**config.mk**
```make
export PLATFORM = ihp-sg13g2
export DESIGN_NAME = adder_serial
export DESIGN_NICKNAME = d
export VERILOG_FILES = /design/src/rtl/adder_serial.sv
export SDC_FILE = /design/constraint.sdc
export NUM_CORES = 1
export LEC_CHECK = 0
export ABC_AREA = 1
export BUFFER_PORTS_ARGS = -buffer_cell sg13g2_buf_2
export CAP_MARGIN = 25
export CORE_MARGIN = 24
export CORE_UTILIZATION = 30
export CTS_CLUSTER_DIAMETER = 80
export DETAILED_ROUTE_END_ITERATION = 8
export PLACE_DENSITY = 0.48
export SETUP_SLACK_MARGIN = 0.1
export SYNTH_ARGS = -nofsm -noshare
export SYNTH_HDL_FRONTEND = slang
export SYNTH_SLANG_ARGS = --single-unit
export TNS_END_PERCENT = 5
```
**constraint.sdc**
```tcl
create_clock -name clk -period 1.1 [get_ports clk]
set_clock_uncertainty 0.1 [all_clocks]
set_input_delay 0.22 -clock clk [delete_from_list [all_inputs] [get_ports clk]]
set_output_delay 0.22 -clock clk [all_outputs]
set_load 0.02 [all_outputs]
```
**src/rtl/adder_serial.sv**
```systemverilog
// Digit-serial adder/subtractor: one DIGIT-bit slice per clock through a single DIGIT-bit adder.
// Latency: done pulses NUM = WIDTH/DIGIT cycles after start is sampled; one result per NUM+1 cycles.
// Backpressure: none; start is only accepted in IDLE or DONE and is ignored while busy.
module adder_serial #(
  parameter int WIDTH = 16,
  parameter int DIGIT = 4
) (
  input  logic             clk,
  input  logic             rst_n,
  input  logic             start,
  input  logic             sub,
  input  logic [WIDTH-1:0] a,
  input  logic [WIDTH-1:0] b,
  input  logic             cin,
  output logic             busy,
  output logic             done,
  output logic [WIDTH-1:0] s,
  output logic             cout,
  output logic             ovf
);

  localparam int NUM  = WIDTH / DIGIT;
  localparam int IDXW = (NUM > 1) ? $clog2(NUM) : 1;
  localparam logic [IDXW-1:0] LAST_IDX = IDXW'(NUM - 1);

  // Operand width must split into whole digits.
  generate
    if (WIDTH % DIGIT != 0) begin : g_cfg_err
      $error("adder_serial: WIDTH must be an integer multiple of DIGIT");
    end
  endgenerate

  typedef enum logic [1:0] {S_IDLE, S_RUN, S_DONE} state_t;

  state_t           r_state;
  state_t           w_next;
  logic [WIDTH-1:0] r_a;
  logic [WIDTH-1:0] r_b;
  logic [WIDTH-1:0] r_s;
  logic             r_carry;
  logic             r_cout;
  logic             r_ovf;
  logic [IDXW-1:0]  r_idx;

  logic [DIGIT-1:0] w_adig;
  logic [DIGIT-1:0] w_bdig;
  logic [DIGIT:0]   w_dsum;
  logic             w_cmsb;
  logic             w_last;
  logic             w_accept;

  // Operands shift right one digit per RUN cycle, so the active digit is always the low slice.
  assign w_adig   = r_a[DIGIT-1:0];
  assign w_bdig   = r_b[DIGIT-1:0];
  assign w_dsum   = {1'b0, w_adig} + {1'b0, w_bdig} + {{DIGIT{1'b0}}, r_carry};
  // Carry into the top bit of the digit; only meaningful for the final (MSB) digit.
  assign w_cmsb   = w_adig[DIGIT-1] ^ w_bdig[DIGIT-1] ^ w_dsum[DIGIT-1];
  assign w_last   = (r_idx == LAST_IDX);
  assign w_accept = start && ((r_state == S_IDLE) || (r_state == S_DONE));

  // State register.
  always_ff @(posedge clk or negedge rst_n) begin
    if (!rst_n) begin
      r_state <= S_IDLE;
    end else begin
      r_state <= w_next;
    end
  end

  // Next-state logic: DONE accepts a new start directly for back-to-back operation.
  always_comb begin
    w_next = r_state;
    unique case (r_state)
      S_IDLE:  if (start) w_next = S_RUN;
      S_RUN:   if (w_last) w_next = S_DONE;
      S_DONE:  w_next = start ? S_RUN : S_IDLE;
      default: w_next = S_IDLE;
    endcase
  end

  // Datapath: capture on accept (subtract folds into inverted b and carry), then one digit per RUN cycle.
  always_ff @(posedge clk or negedge rst_n) begin
    if (!rst_n) begin
      r_a     <= '0;
      r_b     <= '0;
      r_s     <= '0;
      r_carry <= 1'b0;
      r_cout  <= 1'b0;
      r_ovf   <= 1'b0;
      r_idx   <= '0;
    end else if (w_accept) begin
      r_a     <= a;
      r_b     <= sub ? ~b : b;
      r_carry <= cin ^ sub;
      r_idx   <= '0;
    end else if (r_state == S_RUN) begin
      r_a     <= r_a >> DIGIT;
      r_b     <= r_b >> DIGIT;
      r_carry <= w_dsum[DIGIT];
      // Sum digits enter at the top and walk down, landing in place after NUM cycles.
      r_s     <= (r_s >> DIGIT) | (WIDTH'(w_dsum[DIGIT-1:0]) << (WIDTH - DIGIT));
      r_idx   <= r_idx + 1'b1;
      if (w_last) begin
        r_cout <= w_dsum[DIGIT];
        r_ovf  <= w_cmsb ^ w_dsum[DIGIT];
      end
    end
  end

  assign busy = (r_state == S_RUN);
  assign done = (r_state == S_DONE);
  assign s    = r_s;
  assign cout = r_cout;
  assign ovf  = r_ovf;

endmodule

```
==> flow_metrics.py, run 1 <==
metrics = {
    "power": {
        "irDropWorstVdd_mv": 17.7,
        "power_frac_comb": 0.383,
        "p_leak_uw": 0.602,
        "swShare": 0.285,
        "internal_power_uw": 5880,
        "power_density_mw_per_mm2": 1390,
        "finalPower_uw": 8240,
        "power_frac_seq": 0.530,
        "clkPwrFrac": 0.087,
        "switchingPower_uw": 2350,
    },
    "logic_synthesis": {
        "synth_cell_types": 22,
        "seq_area_frac_synth": 0.575,
        "synth_area_leaders": "dfrbpq_1 (57%), nand2_1 (7.9%), o21ai_1 (5.8%)",
        "synth_area_mm2": 0.00469,
        "synthFlopType": "dfrbpq_1",
        "yosys.area.top_type_share": 0.575,
        "yosysTopAreaCell": "dfrbpq_1",
        "ys_ff_latch": 55,
        "syn_inst": 282,
        "syn_nets": 319,
        "ys_warn_count": 1,
        "synthMostInstantiatedCell": "dfrbpq_1",
        "avgSynthCellArea_um2": 16.6,
        "netlist_top_cells_count": "dfrbpq_1 (55), nand2_1 (51), o21ai_1 (30)",
    },
    "routing": {
        "wl_metal2_mm": 4.81,
        "postRouteAntennaNets": 0,
        "drt_iter0_drc": 70,
        "num_vias": 2106,
        "top_layer": "Metal4",
        "metal3_length_mm": 4.49,
        "drt-pass1-iter-count": 5,
        "drc": 0,
        "viasPerCell": 5.39,
        "routedWlPerCell_um": 23.9,
        "wl_metal4_um": 31,
        "drt-total-wl_mm": 9.33,
    },
    "timing": {
        "period_share": 0.952,
        "rsz0062_at_grt": "yes",
        "layout_setup_ws_ns": 0.0526,
        "hold_ws_ns": 0.0552,
        "fmax_ghz": 0.955,
        "hold_violations": 0,
        "setup_violations": 0,
        "drv_fanout": 0,
        "period_needed_ns": 1.05,
        "finalMaxSlewViolations": 0,
        "slew_headroom": 0.933,
        "tightest_slew_ns": 0.167,
    },
    "placement": {
        "gp_congestion": 0.493,
        "dp_hpwl_mm": 7.24,
        "post-place-ws_ns": 0.0373,
        "io_buffers": 56,
    },
    "cts": {
        "h-tree-depth": 3,
        "cts_buffers": 9,
        "cts.sinks": 55,
        "cts_tree": "built",
        "root_buffer": "buf_4",
        "path_clk_slew_ns": 0.05,
        "clock_latency_ns": 0.24,
        "clockBufferDepth": 2,
    },
    "finish": {
        "regArea_mm2": 0.00270,
        "multi_input_area_mm2": 0.00177,
        "syn_to_final_growth_pct": 26.3,
        "antenna_cells": 0,
        "drive_gt1_frac": 0.292,
        "nets": 429,
        "nFillCells": 984,
    },
    "grt": {
        "antenna_found_initial": 0,
        "grt_use_total": 0.0428,
        "grt_max_degree": 9,
        "first_global_vias": 2290,
        "overflow": 0,
        "grt_pass1_wl_mm": 14.6,
    },
    "setup_path": {
        "cp.arrival_ns": 0.73,
        "slowest_delay_ns": 0.19,
        "critPathLaunchType": "flip-flop",
        "worstPathMaxFanout": 2,
        "crit_required_ns": 0.78,
        "crit_type": "flip-flop to output pin",
        "crit_path_cell_trace": "buf_1, buf_1, nor2_2, buf_2",
        "crit_slowest_cell": "dfrbpq_1",
        "crit_top_cell": "buf_1",
        "crit_path_end_kind": "output pin",
    },
    "floorplanning": {
        "dieArea_mm2": 0.0299,
        "core-area_mm2": 0.0151,
        "dieHeight_um": 173,
        "tap_cells": 0,
        "rows": 32,
        "start_util": 0.310,
        "io_pins": 57,
        "die_w_um": 173,
    },
    "status": {
        "status": "completed",
    },
    "run": {
        "max_cap_viol_count": 0,
    },
    "min_path": {
        "holdCritPathClass": "input port to flip-flop",
    },
}
==> layout by cell type, fill, tap and decap left out, drive strengths merged <==
master	count
nor3	5
a22oi	5
xnor2	7
a21o	1
inv	24
nand3b	8
o21ai	30
nand2	52
a221oi	5
nor2	31
nand2b	4
dfrbpq	55
mux2	4
a21oi	28
xor2	3
nand3	6
buf	123
==> final cells by class <==
class | count | area share
Inverter | 23 | 0.0230
Sequential cell | 55 | 0.456
Multi-Input combinational cell | 189 | 0.298
Clock buffer | 9 | 0.0221
Clock inverter | 1 | 0.000920
Timing Repair Buffer | 114 | 0.200
==> metal layers <==
layer,vias up,global-route usage
Metal1,1200,-
Metal2,900,0.0997
Metal3,6,0.0741
Metal4,0,0
Metal5,-,0
==> cell families (layout without fill, tap and decap cells) <==
group / after synthesis / after routing / synth area share
DFF: 55 / 55 / 0.575
buffers and inverters: 38 / 147 / 0.0550
AOI/OAI and AO/OA: 69 / 69 / 0.142
muxes: 4 / 4 / 0.0155
and+or+nand+nor: 106 / 106 / 0.182
xor gates and xnor gates: 10 / 10 / 0.0310
==> flip-flops by register name, indices dropped and copies added, names as in the netlist <==
signal and count:
cout 1, r_state 2, r_a 16, r_b 16, r_carry 1, r_idx 2
s 16, ovf 1
==> through the flow <==
step	setup TNS [ns]	instance area [um^2]	cells	utilization
after floorplan	0	4690	282	-
after global placement	0	5550	369	0.368
after detailed placement	0	5550	369	0.368
after CTS	0	5780	385	0.383
after global routing	-0.0158	5920	391	0.392
final	0	5920	391	0.392
==> critical path, delay by kind of cell, from the launching register on <==
kind | cells | cell delay (ns)
flops | 1 | 0.19
buf+inv | 3 | 0.24
simple gates | 1 | 0.06
==> worst paths after layout <==
path                       startpoint       end  slack [ns]  cells after the start
max                        r_state[0]      done        0.05                      4
min                             a[12]   r_a[12]        0.06                      3
max reg2reg                r_state[0]    r_a[9]        0.08                      8
min reg2reg                  r_idx[1]  r_idx[1]        0.19                      2
max in group asynchronous       rst_n     s[11]        0.50                      3
min in group asynchronous       rst_n   r_a[13]        0.13                      1
==> timing repair <==
action / 4_1_cts / 5_1_grt
hold buffers: 0 / 0
endpoints found under the setup margin: 30 / 53
setup buffers: 6 / 6
pin swaps: 2 / 6
resized for setup: 8 / 22
==> power by group through the flow <==
stage | logic, uW | registers, uW | clock network, uW
4_1_cts | 3010 | 4360 | 765
2_1_floorplan | 1580 | 4490 | 0
5_1_grt | 3570 | 4440 | 831
3_5_place_dp | 2810 | 4400 | 0
3_3_place_gp | 2800 | 4400 | 0
6_report | 3160 | 4360 | 718
Power figures use the tool's default switching activity.
==> run 2, diff against run 1 <==
--- a/config.mk
+++ b/config.mk
@@ -8,11 +8,13 @@
 export ABC_AREA = 1
 export BUFFER_PORTS_ARGS = -buffer_cell sg13g2_buf_2
 export CAP_MARGIN = 25
+export CELL_PAD_IN_SITES_DETAIL_PLACEMENT = 0
+export CELL_PAD_IN_SITES_GLOBAL_PLACEMENT = 1
 export CORE_MARGIN = 24
 export CORE_UTILIZATION = 30
 export CTS_CLUSTER_DIAMETER = 80
 export DETAILED_ROUTE_END_ITERATION = 8
-export PLACE_DENSITY = 0.48
+export PLACE_DENSITY_LB_ADDON = 0.2
 export SETUP_SLACK_MARGIN = 0.1
 export SYNTH_ARGS = -nofsm -noshare
 export SYNTH_HDL_FRONTEND = slang
==> flow_metrics.py, run 2 (synthesis results as in run 1) <==
metrics = {
    "status": {
        "status": "complete, but fails checks",
        "violations": "setup timing",
    },
    "timing": {
        "fmax_ghz": 0.905,
        "period_share": 1.01,
        "fin_tns_setup_ns": -0.00920,
        "finalMaxSlewViolations": 0,
        "drv_fanout": 0,
        "tightest_slew_ns": 0.211,
        "period_needed_ns": 1.11,
        "hold_violations": 0,
        "slew_headroom": 0.916,
        "setup_violations": 2,
        "rsz0062_at_grt": "yes",
        "layout_setup_ws_ns": -0.00557,
    },
    "routing": {
        "drt_iter0_drc": 92,
        "num_vias": 2161,
        "drc": 0,
        "drt-pass1-iter-count": 4,
        "drt-total-wl_mm": 9.67,
        "postRouteAntennaNets": 0,
        "viasPerCell": 5.50,
        "routedWlPerCell_um": 24.6,
    },
    "grt": {
        "grt_pass1_wl_mm": 15.3,
        "grt_use_total": 0.0446,
        "antenna_found_initial": 0,
        "first_global_vias": 2362,
        "overflow": 0,
        "grt_max_degree": 9,
    },
    "power": {
        "clkPwrFrac": 0.084,
        "p_leak_uw": 0.594,
        "internal_power_uw": 6170,
        "power_density_mw_per_mm2": 1400,
        "swShare": 0.285,
        "power_frac_seq": 0.507,
        "power_frac_comb": 0.409,
        "switchingPower_uw": 2450,
        "irDropWorstVdd_mv": 18.2,
    },
    "placement": {
        "gp_congestion": 0.497,
        "post-place-ws_ns": 0.0183,
        "dp_hpwl_mm": 7.31,
        "io_buffers": 56,
    },
    "floorplanning": {
        "dieHeight_um": 173,
        "core-area_mm2": 0.0151,
        "die_w_um": 173,
        "tap_cells": 0,
        "rows": 32,
        "io_pins": 57,
        "dieArea_mm2": 0.0299,
        "start_util": 0.310,
    },
    "min_path": {
        "hold_depth": 3,
        "holdCritPathClass": "input port to flip-flop",
        "holdPathEnd": "r_a[9]",
        "hp-start": "a[9]",
    },
    "setup_path": {
        "reg2regPathDepth": 11,
        "worstPathMaxFanout": 3,
        "regToRegEndpoint": "r_a[11]",
        "cp.arrival_ns": 1.11,
        "crit_path_end_kind": "flip-flop",
        "crit_type": "flip-flop to flip-flop",
        "regToRegStartpoint": "r_state[0]",
        "crit_required_ns": 1.11,
        "critPathLaunchType": "flip-flop",
        "r2r_setup_slack_ns": -0.006,
    },
    "finish": {
        "nFillCells": 971,
        "fin_util": 0.407,
        "antenna_cells": 0,
        "drive_gt1_frac": 0.326,
        "regArea_mm2": 0.00270,
        "nets": 431,
        "syn_to_final_growth_pct": 31.0,
        "layout_common_cells": "buf_2 (69), dfrbpq_1 (52), nand2_1 (45)",
        "final_common_cell": "buf_2",
        "multi_input_area_mm2": 0.00180,
    },
    "cts": {
        "cts_hold_buffers": 0,
        "clock_latency_ns": 0.23,
        "clockBufferDepth": 2,
        "cts_tree": "built",
        "cts_buffers": 9,
        "path_clk_slew_ns": 0.05,
        "h-tree-depth": 3,
        "root_buffer": "buf_4",
        "cts.sinks": 55,
    },
    "run": {
        "max_cap_viol_count": 0,
    },
}
run 2: cell types whose count changed in the layout (fill, tap and decap cells not counted), moves of 2 or more:
cell and delta:
nand2_2 +2, nor3_1 -2, nor3_2 +2, buf_1 -6, buf_8 +8, nand2_1 -2, a21oi_2 +2, a21oi_1 -2
buf_2 -2
run 2: metrics by stage:
stage,total power (uW),cells,hold WS (ns),area [um^2]
2_1_floorplan,6080,282,0.165,4690
3_3_place_gp,7130,364,0.179,5530
3_5_place_dp,7160,364,0.179,5530
4_1_cts,8410,389,0.0471,5970
5_1_grt,9230,393,0.0344,6140
6_report,8630,393,0.0582,6140
run 2: worst max-delay path by stage:
stage                    start       to
floorplan           r_state[0]  r_a[10]
global placement    r_state[0]     cout
detailed placement       start  r_b[11]
CTS                 r_state[0]     busy
global route        r_state[0]     busy
finish              r_state[0]  r_a[11]
run 2: power by group through the flow:
stage          clock network (uW)  logic (uW)  registers, uW
2_1_floorplan                   0        1580           4490
3_3_place_gp                    0        2750           4380
3_5_place_dp                    0        2770           4400
4_1_cts                       756        3280           4370
5_1_grt                       825        3950           4450
6_report                      727        3530           4370
run 2: metal layers:
metal | wire [um] | global-route usage | share of wire | up-vias
Metal5 | 0 | 0 | 0 | -
Metal3 | 4640 | 0.0804 | 0.48 | 5
Metal1 | - | - | - | 1206
Metal4 | 40 | 0 | 0.0041 | 0
Metal2 | 4990 | 0.0996 | 0.52 | 950
run 2: timing repair:
action | in CTS | in global routing
setup buffers | 15 | 4
setup endpoints to repair | 41 | 57
resized for setup | 32 | 23
pin swaps | 12 | 13
endpoints found under the hold margin | 0 | 0
run 2: cell type report:
type,count,area share
Timing Repair Buffer,116,0.223
Multi-Input combinational cell,189,0.293
Clock inverter,1,0.000886
Inverter,23,0.0227
Clock buffer,9,0.0213
Sequential cell,55,0.440
run 2: critical path: stages (launching register included):
cell and delay, ns:
dfrbpq_2 0.21, inv_4 0.03, buf_1 0.06, buf_1 0.06, buf_1 0.06, buf_2 0.07
buf_2 0.07, buf_1 0.06, buf_1 0.06, buf_1 0.06, nor3_1 0.09, a221oi_1 0.06
==> run 3, diff against run 2 <==
--- a/config.mk
+++ b/config.mk
@@ -12,6 +12,7 @@
 export CELL_PAD_IN_SITES_GLOBAL_PLACEMENT = 1
 export CORE_MARGIN = 24
 export CORE_UTILIZATION = 30
+export CTS_BUF_LIST = sg13g2_buf_16
 export CTS_CLUSTER_DIAMETER = 80
 export DETAILED_ROUTE_END_ITERATION = 8
 export PLACE_DENSITY_LB_ADDON = 0.2
==> flow_metrics.py, run 3 (synthesis results as in run 1) <==
metrics = {
    "finish": {
        "layout_common_cells": "buf_2 (70), dfrbpq_1 (51), nand2_1 (47)",
        "finalNonFillerCells": 383,
        "final_common_cell": "buf_2",
        "antenna_cells": 0,
        "fin_util": 0.408,
        "syn_to_final_growth_pct": 31.4,
        "nFillCells": 960,
        "drive_gt1_frac": 0.305,
        "final_area_mm2": 0.00616,
        "nets": 421,
    },
    "timing": {
        "slew_headroom": 0.915,
        "tightest_slew_ns": 0.213,
        "period_share": 0.931,
        "setup_violations": 0,
        "hold_violations": 0,
        "rsz0062_at_grt": "yes",
        "finalMaxSlewViolations": 0,
        "drv_fanout": 0,
        "fmax_ghz": 0.976,
        "period_needed_ns": 1.02,
    },
    "grt": {
        "grt_pass1_wl_mm": 14.8,
        "antenna_found_initial": 0,
        "overflow": 0,
        "grt_max_degree": 9,
        "grt_use_total": 0.0432,
        "first_global_vias": 2315,
    },
    "floorplanning": {
        "start_util": 0.310,
        "dieArea_mm2": 0.0299,
        "core-area_mm2": 0.0151,
        "tap_cells": 0,
        "dieHeight_um": 173,
        "io_pins": 57,
        "die_w_um": 173,
        "rows": 32,
    },
    "routing": {
        "drt-pass1-iter-count": 4,
        "drc": 0,
        "postRouteAntennaNets": 0,
        "routedWlPerCell_um": 24.5,
        "drt-total-wl_mm": 9.38,
        "drt_iter0_drc": 84,
        "wl_metal4_um": 52,
        "num_vias": 2130,
        "metal3_length_mm": 4.59,
        "wl_metal2_mm": 4.73,
        "viasPerCell": 5.56,
    },
    "power": {
        "p_leak_uw": 0.596,
        "finalPower_uw": 9240,
        "irDropWorstVdd_mv": 22.9,
        "power_density_mw_per_mm2": 1500,
    },
    "status": {
        "status": "completed",
    },
    "setup_path": {
        "cp.arrival_ns": 0.96,
        "crit_required_ns": 1.03,
        "crit_top_cell": "nor2_2",
        "crit_path_end_kind": "flip-flop",
        "slowest_delay_ns": 0.20,
        "crit_path_cell_trace": "nor2_2, buf_2, nor2_2, inv_2, buf_8, buf_1, o21ai_1",
        "worstPathMaxFanout": 8,
        "crit_slowest_cell": "dfrbpq_1",
        "critPathLaunchType": "flip-flop",
        "crit_type": "flip-flop to flip-flop",
    },
    "placement": {
        "dp_hpwl_mm": 7.31,
        "placed_area_mm2": 0.00553,
        "gp_congestion": 0.497,
        "io_buffers": 56,
        "post-place-cells": 364,
    },
    "cts": {
        "clockBufferDepth": 2,
        "cts_buffers": 9,
        "cts.sinks": 55,
        "clock_latency_ns": 0.16,
        "path_clk_slew_ns": 0.02,
        "cts_tree": "built",
        "h-tree-depth": 3,
        "root_buffer": "buf_16",
        "cts_hold_buffers": 0,
    },
    "min_path": {
        "holdCritPathClass": "input port to flip-flop",
    },
    "run": {
        "max_cap_viol_count": 0,
    },
}
==> run 3: final cells by class <==
class	instances	area, um^2	share of cell area
sequential	55	2700	0.439
multi-input combinational	189	1790	0.290
timing repair buffer	106	1120	0.182
clock buffer	9	408	0.0663
inverter	23	134	0.0218
clock inverter	1	5.44	0.000884
==> run 3: stage by stage <==
step           hold WS [ns]  TNS (ns)  worst slack (ns)
6_report              0.131         0            0.0759
5_1_grt               0.124  -0.00972          -0.00920
4_1_cts               0.119         0            0.0470
3_5_place_dp          0.179         0            0.0183
3_3_place_gp          0.179         0            0.0202
2_1_floorplan         0.165         0             0.142
==> run 3: worst max-delay path: cells and delay by family, from the launching register on <==
family	cells	cell delay [ns]
AOI/OAI and AO/OA	1	0.08
buffers and inverters	4	0.32
DFF	1	0.20
and+or+nand+nor	2	0.18
==> run 3: worst paths after layout <==
path / from / to / slack, ns / cells after the start
setup / recovery: r_state[1] / r_a[1] / 0.08 / 7
hold / removal: a[9] / r_a[9] / 0.13 / 3
setup reg to reg: r_state[1] / r_a[1] / 0.08 / 7
hold reg to reg: r_b[12] / r_b[12] / 0.19 / 2
max in group asynchronous: rst_n / s[4] / 0.39 / 2
min in group asynchronous: rst_n / cout / 0.22 / 1
==> run 3: what timing repair did <==
item / CTS / global route
gates resized for setup: 9 / 22
pin swaps: 1 / 8
setup buffers: 7 / 2
setup endpoints to repair: 35 / 55
==> run 3: power breakdown <==
| group | internal, uW | switching (uW) |
|---|---|---|
| clock network | 1190 | 567 |
| logic | 1480 | 1600 |
| registers | 4070 | 330 |
==> run 3: routing by layer <==
| metal | part of all wire | vias up | global-route usage |
|---|---|---|---|
| Metal4 | 0.0055 | 0 | 0 |
| Metal2 | 0.50 | 941 | 0.0970 |
| Metal5 | 0 | - | 0 |
| Metal3 | 0.49 | 6 | 0.0776 |
| Metal1 | - | 1183 | - |
